$ cat src/rtl/shifter_pkg.sv
// rtl/shifter_pkg.sv - op encodings and FSM state type for the iterative shifter
package shifter_pkg;

    localparam logic [1:0] OP_SLL = 2'b00;
    localparam logic [1:0] OP_SRL = 2'b01;
    localparam logic [1:0] OP_SRA = 2'b10;
    localparam logic [1:0] OP_ROR = 2'b11;

    typedef enum logic [1:0] {
        IDLE  = 2'd0,
        SHIFT = 2'd1,
        DONE  = 2'd2
    } shift_state_t;

endpackage

$ cat src/rtl/shift_step_unit.sv
// rtl/shift_step_unit.sv - combinational shift/rotate of data by k in 0..STEP
module shift_step_unit
    import shifter_pkg::*;
#(
    parameter int XLEN = 32,
    parameter int STEP = 4,
    parameter int KW   = $clog2(STEP) + 1
) (
    input  logic [XLEN-1:0] data,
    input  logic [1:0]      op,
    input  logic [KW-1:0]   k,
    output logic [XLEN-1:0] result
);

    logic [XLEN-1:0] stage [0:KW];

    assign stage[0] = data;

    // Stage i moves the value by 2**i when bit i of k is set.
    for (genvar i = 0; i < KW; i++) begin : g_stage
        localparam int AMT = 1 << i;
        logic [XLEN-1:0] moved;

        always_comb begin
            moved = stage[i];
            case (op)
                OP_SLL:  moved = stage[i] << AMT;
                OP_SRL:  moved = stage[i] >> AMT;
                OP_SRA:  moved = XLEN'($signed(stage[i]) >>> AMT);
                default: moved = (stage[i] >> AMT) | (stage[i] << (XLEN - AMT));
            endcase
        end

        assign stage[i+1] = k[i] ? moved : stage[i];
    end

    assign result = stage[KW];

endmodule

$ cat src/rtl/iterative_shifter.sv
// rtl/iterative_shifter.sv - multi-cycle SLL/SRL/SRA/ROR unit, at most STEP bits per clock
module iterative_shifter
    import shifter_pkg::*;
#(
    parameter int XLEN    = 32,
    parameter int SHAMT_W = $clog2(XLEN),
    parameter int STEP    = 4
) (
    input  logic               clk,
    input  logic               rst,
    input  logic               flush,
    input  logic               in_valid,
    output logic               in_ready,
    input  logic [1:0]         op,
    input  logic [XLEN-1:0]    operand,
    input  logic [SHAMT_W-1:0] shamt,
    output logic               out_valid,
    input  logic               out_ready,
    output logic [XLEN-1:0]    result,
    output logic               busy
);

    localparam int KW = $clog2(STEP) + 1;

    shift_state_t       state_q, state_d;
    logic [XLEN-1:0]    data_q, data_d;
    logic [1:0]         op_q, op_d;
    logic [SHAMT_W-1:0] rem_q, rem_d;
    logic [KW-1:0]      k;
    logic [XLEN-1:0]    step_out;
    logic [SHAMT_W-1:0] rem_next;

    assign k        = (rem_q < SHAMT_W'(STEP)) ? KW'(rem_q) : KW'(STEP);
    assign rem_next = rem_q - SHAMT_W'(k);

    shift_step_unit #(
        .XLEN (XLEN),
        .STEP (STEP),
        .KW   (KW)
    ) u_step (
        .data   (data_q),
        .op     (op_q),
        .k      (k),
        .result (step_out)
    );

    assign in_ready  = (state_q == IDLE) & ~rst & ~flush;
    assign out_valid = (state_q == DONE);
    assign busy      = (state_q != IDLE);
    assign result    = data_q;

    always_comb begin
        state_d = state_q;
        data_d  = data_q;
        op_d    = op_q;
        rem_d   = rem_q;
        // flush abandons the operation but leaves data_q as it was
        if (flush) begin
            state_d = IDLE;
        end else begin
            case (state_q)
                IDLE: begin
                    if (in_valid && in_ready) begin
                        data_d  = operand;
                        op_d    = op;
                        rem_d   = shamt;
                        state_d = (shamt == '0) ? DONE : SHIFT;
                    end
                end
                SHIFT: begin
                    data_d = step_out;
                    rem_d  = rem_next;
                    if (rem_next == '0) begin
                        state_d = DONE;
                    end
                end
                DONE: begin
                    if (out_ready) begin
                        state_d = IDLE;
                    end
                end
                default: state_d = IDLE;
            endcase
        end
    end

    always_ff @(posedge clk) begin
        if (rst) begin
            state_q <= IDLE;
            data_q  <= '0;
            op_q    <= OP_SLL;
            rem_q   <= '0;
        end else begin
            state_q <= state_d;
            data_q  <= data_d;
            op_q    <= op_d;
            rem_q   <= rem_d;
        end
    end

endmodule

$ cat config.mk
export PLATFORM = asap7
export DESIGN_NAME = iterative_shifter
export DESIGN_NICKNAME = d
export VERILOG_FILES = /design/src/rtl/shifter_pkg.sv /design/src/rtl/shift_step_unit.sv /design/src/rtl/iterative_shifter.sv
export SDC_FILE = /design/constraint.sdc
export NUM_CORES = 1
export LEC_CHECK = 0
export BUFFER_PORTS_ARGS = -buffer_cell BUFx2_ASAP7_75t_R
export CORE_MARGIN = 1
export CORE_UTILIZATION = 60
export CORNER = BC
export DETAILED_ROUTE_END_ITERATION = 10
export PLACE_DENSITY = 0.88
export RECOVER_POWER = 100
export SETUP_SLACK_MARGIN = 20.0
export SLEW_MARGIN = 20
export SYNTH_ARGS = -nofsm -noshare
export SYNTH_HDL_FRONTEND = slang
export SYNTH_HIERARCHICAL = 1
export SYNTH_MINIMUM_KEEP_SIZE = 0
export SYNTH_SLANG_ARGS = --single-unit
$ cat constraint.sdc
# times in ps, capacitances in fF
create_clock -name clk -period 950 [get_ports clk]
set_clock_uncertainty 5 [all_clocks]
set_input_delay 47.5 -clock clk [delete_from_list [all_inputs] [get_ports clk]]
set_output_delay 47.5 -clock clk [all_outputs]
set_load 2 [all_outputs]
==> results.txt, run 1 <==
Power Total: 0.438 mW
Worst slew margin: -0.399
Layout area overhead: 3.21%
GR Util M2: 0.299
sequential fraction of design power: 0.215
clock root buffer: BUFx4
Port Buffers: 78
Switch Pwr: 0.191 mW
Buf/Inv on CP: 2
CTS clk-pin slew, worst paths: 22 ps
P_int: 0.248 mW
starting density of the core: 0.612
antenna diode count: 0
die area: 183 um2
final period utilization: 0.741
Peak Freq: 1.42 GHz
pwr dens: 5320 nW/um2
synthesized netlist cell count: 723
synthesized area: 79.9 um2
Sw Share: 0.435
Fin. Hold Viols: 0
Global Route Usage Sum: 0.130
first-pass GRT wire length: 3120 um
final-report max-slew violation count: 85
grt peak-use layer: M2
failing checks: capacitance limit, slew limit
maximum VDD drop: 0.00222 V
Post-synth top flop: DFFHQNx1
nets: 777
reg2reg setup slack: 246 ps
hold buffers post-CTS: 0
share of layout cells above drive strength 1: 0.481
H-Tree Depth: 2
status: complete, but fails checks
max incr delay on CP: 226 ps
# setup viols final: 0
Post-Place Setup Slack: 451 ps
critical path arrival: 737 ps
GP Congestion: 0.577
Design Area, Final: 82.4 um2
CTS buffer count: 5
Detail Placement HPWL: 1330 um
clk sinks: 41
Die X: 13.5 um
I/O pins: 79
crit path max fanout: 84
largest net degree at the start of global routing: 85
Pleak: 57.9 nW
CTS tree: built
Setup TNS: 0 ps
Max clock buf depth: 2
Netlist cell types: 41
max_cap viols: 1
Worst-Margin Slew: 448 ps
final worst setup slack: 246 ps
sequential area share after synthesis: 0.150
Cell Chain, Critical Path: NAND3x1 -> NOR2x1 -> BUFx2 -> INVx1 -> AO211x2 -> OA21x2 -> AOI211x1 -> OAI22x1 -> AND3x1 -> AO21x1 -> OR2x4 -> OA211x2
final wirelength: 1970 um
fin util: 0.632
GR Layer Usage M3: 0.267
CP startpoint kind: flop
Vias/cell: 8.89
Final min period: 704 ps
FFs w/ async S/R, synth: 0
Post-DP Area: 81.5 um2
worst-skew pair later-pin latency: 46 ps
core area: 130 um2
Comb pwr share: 0.692
Row Count: 42
synthesized net count: 767
synthesis warning total: 33
Crit Path Category: flop to flop
Synth Area per Inst: 0.110 um2
DRT antenna net count: 0
Clock Power Share: 0.093
CP Capture Type: flop
RSZ-0062 raised after global routing: no
DR WL/cell: 2.41 um
Die Y: 13.5 um
PostCTS Resize Cnt: 0
number of global-route vias before repair: 6354
TritonRoute pass-1 iters: 4
setup repair bufs after CTS: 0
delay-heaviest family, CP: buffers and inverters
HP Class: input pin to flop
Worst EP required: 984 ps
crit path max-delay cell type: INVx1
grt total ovfl: 0
Iteration-0 DRC Markers: 308
via count: 7276
drc violations: 0
#FFs+latches synth: 41
GRT M4 Usage: 0.0338
## path summary, 6_finish.rpt
| kind | from | cells past startpoint | endpoint |
|---|---|---|---|
| max | rem_q[3] | 12 | result[0] |
| min | op[0] | 2 | op_q[0] |
| max reg2reg | rem_q[3] | 12 | result[0] |
| min reg2reg | rem_q[1] | 2 | rem_q[1] |
## state kept, by name (all words and copies together), names as in the netlist
signal / count
op_q: 2
rem_q: 5
state_q: 2
result: 32
## synthesized netlist by cell type (all sizes together) (11+ instances only)
library cell,count,share of area
AO21,108,0.12
BUF,79,0.084
OA211,74,0.11
AND3,73,0.080
AND2,58,0.064
OA21,51,0.065
INV,48,0.027
OR2,48,0.054
DFFHQN,41,0.15
AO221,28,0.051
NAND2,12,0.014
OR3,11,0.012
## power by group through the flow
stage                     registers (mW)  logic, mW  clock network, mW
after floorplan                   0.0938      0.273                  0
after global placement            0.0972      0.293                  0
after detailed placement          0.0975      0.296                  0
after CTS                         0.0948      0.297             0.0410
after global routing              0.0950      0.313             0.0431
final                             0.0943      0.303             0.0408
## logic make-up after synthesis
logic type / Yosys count / share of synthesized area
flip-flops: 41 / 0.150
AO/OA/AOI/OAI: 328 / 0.478
AND/OR/NAND/NOR: 227 / 0.261
buffers and inverters: 127 / 0.111
## cell type report
cell class              count  area, um2
clock buffers               5      0.510
clock inverters             3      0.262
fillers                   720       48.0
inverters                  48       2.14
multi-input cells         555       58.9
flip-flops and latches     41       12.0
well taps                  84       2.45
repair buffers             82       6.20
## placed cells by master, fill, tap and decap left out, types with 2 or more instances in the layout
master	n
OA21x2	51
OAI22x1	2
OR2x2	45
DFFHQNx1	41
AOI21x1	4
INVx1	46
NOR3x1	3
AO31x2	6
AO211x2	9
OR3x1	11
BUFx4	5
OA22x2	6
OA211x2	74
OR2x4	3
OR5x1	7
AOI22x1	2
AND4x1	2
AO221x1	28
INVx3	3
NAND2x1	11
AO22x1	9
AO222x2	3
AO32x1	10
AND2x2	57
AND3x1	73
AO21x1	107
OA31x2	2
BUFx2	79
AOI211x1	6
OR4x1	4
NOR2x1	7
OAI21x1	7
## layer usage
layer  vias to the layer above  wire length, um  share of wire
M7                           -                0              0
M6                           0                0              0
M5                           0               53          0.027
M4                          69              275           0.14
M3                         719              967           0.49
M2                        3775              674           0.34
M1                        2713                -              -
## through the flow
step           hold slack [ps]  cells
3_3_place_gp              48.3    808
6_report                  15.4    818
5_1_grt                   13.1    818
4_1_cts                   15.0    816
3_5_place_dp              49.2    808
2_1_floorplan             47.1    723
## worst register-to-register path, stage by stage, from the launching register on
cell and delay [ps]:
DFFHQNx1 56, NAND3x1 88, NOR2x1 24, BUFx2 53, INVx1 251, AO211x2 88
OA21x2 21, AOI211x1 25, OAI22x1 18, AND3x1 20, AO21x1 12, OR2x4 18
OA211x2 20
Note: power is estimated with default switching activity, not from simulation.
==> run 2, diff against run 1 <==
--- a/config.mk
+++ b/config.mk
@@ -5,12 +5,13 @@
 export SDC_FILE = /design/constraint.sdc
 export NUM_CORES = 1
 export LEC_CHECK = 0
+export ABC_AREA = 1
 export BUFFER_PORTS_ARGS = -buffer_cell BUFx2_ASAP7_75t_R
 export CORE_MARGIN = 1
-export CORE_UTILIZATION = 60
+export CORE_UTILIZATION = 54
 export CORNER = BC
 export DETAILED_ROUTE_END_ITERATION = 10
-export PLACE_DENSITY = 0.88
+export PLACE_DENSITY = 0.83
 export RECOVER_POWER = 100
 export SETUP_SLACK_MARGIN = 20.0
 export SLEW_MARGIN = 20
==> constraint.sdc (replaced) <==
# times in ps, capacitances in fF
create_clock -name clk -period 610 [get_ports clk]
set_clock_uncertainty 5 [all_clocks]
set_input_delay 30.5 -clock clk [delete_from_list [all_inputs] [get_ports clk]]
set_output_delay 30.5 -clock clk [all_outputs]
set_load 2 [all_outputs]
==> results.txt, run 2 <==
status: complete, but fails checks
failing checks: capacitance limit, slew limit
Post-DP Area: 86.1 um2
DRT antenna net count: 0
pwr dens: 3840 nW/um2
Worst EP required: 638 ps
Worst-Margin Slew: 342 ps
commonest non-fill, non-tap cell in the layout: OAI21x1
PostCTS Resize Cnt: 0
die area: 206 um2
synthesized net count: 789
setup repair bufs after CTS: 0
via count: 6751
share of layout cells above drive strength 1: 0.232
hold depth: 3
Max clock buf depth: 2
RSZ-0062 raised after global routing: no
Die Y: 14.4 um
Global Route Usage Sum: 0.111
starting density of the core: 0.551
Crit Path Category: flop to flop
nets: 858
combined area of the multi-input logic cells: 62.3 um2
Row Count: 45
final period utilization: 0.805
grt total ovfl: 0
max incr delay on CP: 143 ps
CTS tree: built
CP Capture Type: flop
Synth Area per Inst: 0.111 um2
Vias/cell: 7.46
antenna diode count: 0
Stages on worst setup path: 6
synthesis warning total: 33
filler cell count: 854
Detail Placement HPWL: 1350 um
GP Congestion: 0.585
synthesized area: 82.5 um2
clock root buffer: BUFx4
drc violations: 0
crit path max fanout: 37
commonest cells in the netlist: OAI21x1 (143), AOI21x1 (124), NAND2x1 (80)
Cell Chain, Critical Path: NAND2x1 -> AOI21x1 -> NOR2x1 -> INVx5 -> AO21x1 -> AOI21x1
number of global-route vias before repair: 6306
Peak Freq: 2.04 GHz
final-report max-slew violation count: 38
crit path max-delay cell type: NOR2x1
Post-synth top flop: DFFHQNx1
#FFs+latches synth: 41
Setup TNS: 0 ps
maximum VDD drop: 0.00209 V
final wirelength: 1860 um
Pleak: 56.2 nW
Layout area overhead: 8.54%
CTS buffer count: 5
H-Tree Depth: 2
Worst path most repeated cell: AOI21x1
Port Buffers: 78
first-pass GRT wire length: 3020 um
delay-heaviest family, CP: simple AND/OR/NAND/NOR gates
most common cell in the netlist: OAI21x1
Design Area, Final: 89.5 um2
critical path arrival: 519 ps
Netlist cell types: 26
# setup viols final: 0
sequential area share after synthesis: 0.145
Largest register FFs: 32
worst-skew pair later-pin latency: 45 ps
most frequent cells in the layout: OAI21x1 (143), AOI21x1 (124), BUFx2 (111)
most area-hungry cell type in the Yosys netlist: OAI21x1
core area: 150 um2
HP Class: input pin to flop
post-synth top area share: 0.202
largest net degree at the start of global routing: 40
hold buffers post-CTS: 33
Worst slew margin: -0.0673
max_cap viols: 1
Fin. Hold Viols: 0
register area: 12.0 um2
Die X: 14.4 um
TritonRoute pass-1 iters: 4
FFs w/ async S/R, synth: 0
I/O pins: 79
worst reg-to-reg path cell count: 6
clk sinks: 41
CP startpoint kind: flop
Final min period: 491 ps
CTS clk-pin slew, worst paths: 21 ps
DR WL/cell: 2.05 um
synthesized netlist cell count: 745
Buf/Inv on CP: 1
top cells by area, synth: OAI21x1 (20%), AOI21x1 (18%), DFFHQNx1 (14%), NAND2x1 (8.5%), NOR2x1 (7.4%)
Iteration-0 DRC Markers: 98
==> run 2: cell count changes after synthesis, moves of 34 or more <==
| cell | change |
|---|---|
| OR2x2 | -43 |
| NOR2x1 | +63 |
| AND3x1 | -39 |
| OAI21x1 | +136 |
| BUFx2 | -34 |
| OA211x2 | -74 |
| AO21x1 | -71 |
| AOI21x1 | +120 |
| OA21x2 | -35 |
| NAND2x1 | +69 |
==> run 2: final timing paths <==
| kind | endpoint | slack, ps | start |
|---|---|---|---|
| min reg2reg | rem_q[3] | 37 | rem_q[3] |
| max reg2reg | result[27] | 119 | state_q[1] |
| min | op_q[1] | 4 | op[1] |
| max | result[27] | 119 | state_q[1] |
==> run 2: final cells by class <==
type / instances / share of cell area
clock inverters: 2 / 0.00195
inverters: 67 / 0.0350
flip-flops and latches: 41 / 0.134
multi-input cells: 585 / 0.696
clock buffers: 6 / 0.0106
repair buffers: 114 / 0.0933
well taps: 90 / 0.0293
==> run 2: worst reg2reg max path, stage delays in order, from the launching register on <==
cell      delay (ps)
DFFHQNx1         116
NAND2x1           58
AOI21x1           21
NOR2x1           143
INVx5             58
AO21x1            68
AOI21x1           10
==> run 2: stage by stage <==
step	hold slack, ps	setup slack, ps	cells	util	total power [mW]
global route	1.67	112	905	0.599	0.355
detailed placement	37.0	188	864	0.576	0.258
floorplan	29.5	312	745	-	0.240
finish	3.92	119	905	0.599	0.344
global placement	36.5	192	864	0.576	0.257
CTS	2.50	183	905	0.599	0.344
==> run 2: where the power goes <==
| group | switching, mW | internal (mW) | leakage, nW | total (mW) |
|---|---|---|---|---|
| sequential | 0.00329 | 0.108 | 6.71 | 0.112 |
| combinational | 0.0969 | 0.0505 | 48.5 | 0.147 |
| clock | 0.0411 | 0.0437 | 0.968 | 0.0848 |
==> run 2: cell families after synthesis <==
kind of cell,Yosys count,synth area share
flops,41,0.145
buf+inv,119,0.0979
compound gates,323,0.445
simple gates,262,0.312
==> run 2: layer usage <==
| layer | vias to the layer above | global-route usage | routed length [um] |
|---|---|---|---|
| M1 | 2649 | - | - |
| M6 | 0 | 0 | 0 |
| M4 | 51 | 0.0293 | 194 |
| M5 | 0 | 0.0242 | 47 |
| M3 | 426 | 0.221 | 906 |
| M2 | 3625 | 0.263 | 708 |
| M7 | - | 0 | 0 |
==> run 3, diff against run 2 <==
==> constraint.sdc (replaced) <==
# times in ps, capacitances in fF
create_clock -name clk -period 430 [get_ports clk]
set_clock_uncertainty 5 [all_clocks]
set_input_delay 21.5 -clock clk [delete_from_list [all_inputs] [get_ports clk]]
set_output_delay 21.5 -clock clk [all_outputs]
set_load 2 [all_outputs]
==> results.txt, run 3 (same netlist as run 2, synthesis figures left out) <==
reg2reg setup slack: 52 ps
status: completed
drc violations: 0
number of global-route vias before repair: 6588
Setup TNS: 0 ps
pwr dens: 5340 nW/um2
worst-skew pair later-pin latency: 46 ps
Die X: 14.4 um
final non-filler cell total: 954
first-pass GRT wire length: 3120 um
Pleak: 58.6 nW
clk sinks: 41
final worst setup slack: 51.9 ps
Port Buffers: 78
Placed Instances: 872
CTS tree: built
CTS clk-pin slew, worst paths: 23 ps
Worst EP required: 458 ps
PostCTS Resize Cnt: 0
WL M2: 719 um
Worst-Margin Slew: 171 ps
CTS buffer count: 5
DR WL/cell: 1.96 um
H-Tree Depth: 2
filler cell count: 898
clock root buffer: BUFx4
core area: 150 um2
Post-DP Area: 86.8 um2
Final min period: 378 ps
Row Count: 45
Cell Chain, Critical Path: INVx1 -> BUFx2 -> NOR2x2 -> INVx2 -> NOR2x1 -> NOR2x1 -> OAI21x1 -> NAND3x1 -> NAND2x1 -> NAND2x1 -> AND3x1 -> AOI21x1 -> AOI21x1
grt total ovfl: 0
critical path arrival: 406 ps
share of layout cells above drive strength 1: 0.275
largest net degree at the start of global routing: 40
# setup viols final: 0
crit path max-delay cell type: INVx2
Die Y: 14.4 um
Global Route Usage Sum: 0.113
Design Area, Final: 93.2 um2
Worst slew margin: 0.467
GP Congestion: 0.575
commonest non-fill, non-tap cell in the layout: BUFx2
starting density of the core: 0.551
via count: 6985
Peak Freq: 2.65 GHz
die area: 206 um2
Iteration-0 DRC Markers: 46
Fin. Hold Viols: 0
Largest register FFs: 32
HP Class: input pin to flop
RSZ-0062 raised after global routing: no
DRT antenna net count: 0
final period utilization: 0.879
I/O pins: 79
antenna diode count: 0
final-report max-slew violation count: 0
final wirelength: 1870 um
nets: 907
Max clock buf depth: 2
M4 WL: 181 um
CP startpoint kind: flop
Vias/cell: 7.32
max_cap viols: 0
Detail Placement HPWL: 1390 um
maximum VDD drop: 0.00194 V
Crit Path Category: flop to flop
M3 WL: 925 um
Post-Place Setup Slack: 65.9 ps
CP Capture Type: flop
most frequent cells in the layout: BUFx2 (157), OAI21x1 (143), AOI21x1 (124)
Layout area overhead: 12.9%
max incr delay on CP: 70 ps
crit path max fanout: 24
TritonRoute pass-1 iters: 4
[run 3: cell count changes in the layout (fill, tap and decap cells not counted)]
| cell | change |
|---|---|
| BUFx2 | +46 |
| BUFx3 | +3 |
[run 3: cell type report]
type                    instances  area, um2  area share
multi-input cells             585       62.3       0.669
clock inverters                 2      0.175     0.00188
repair buffers                163       12.0       0.129
clock buffers                   6      0.948      0.0102
flip-flops and latches         41       12.0       0.128
well taps                      90       2.62      0.0282
inverters                      67       3.13      0.0337
[run 3: through the flow]
| step | utilization | total power [mW] | hold WS (ps) |
|---|---|---|---|
| final | 0.623 | 0.497 | 5.44 |
| after global routing | 0.623 | 0.512 | 5.64 |
| after CTS | 0.624 | 0.497 | 5.05 |
| after detailed placement | 0.580 | 0.367 | 33.5 |
| after global placement | 0.580 | 0.365 | 33.3 |
| after floorplan | - | 0.341 | 20.5 |
[run 3: power by group]
part           switching, mW  internal (mW)
clock                 0.0590         0.0620
sequential           0.00460          0.154
combinational          0.140         0.0780
[run 3: per-layer routing]
metal / up-vias / part of all wire / track usage
M4: 48 / 0.097 / 0.0240
M6: 0 / 0 / 0
M3: 393 / 0.49 / 0.233
M1: 2747 / - / -
M2: 3797 / 0.38 / 0.268
M5: 0 / 0.022 / 0.0210
M7: - / 0 / 0
[run 3: worst paths after layout]
check,end,cells after the start,from
min reg2reg,rem_q[3],1,rem_q[3]
min,op_q[1],4,in_valid
max,result[14],13,op_q[0]
max reg2reg,result[14],13,op_q[0]
[run 3: critical path, delay by kind of cell (launching register included)]
family          cells  cell delay (ps)
compound gates      3               33
simple gates        7              163
buf+inv             3              114
flops               1               37
[run 3: timing repair]
action | 4_1_cts | 5_1_grt
hold buffers | 74 | 0
setup buffers | 0 | 0
setup endpoints to repair | 0 | 0
hold endpoints to repair | 41 | 0
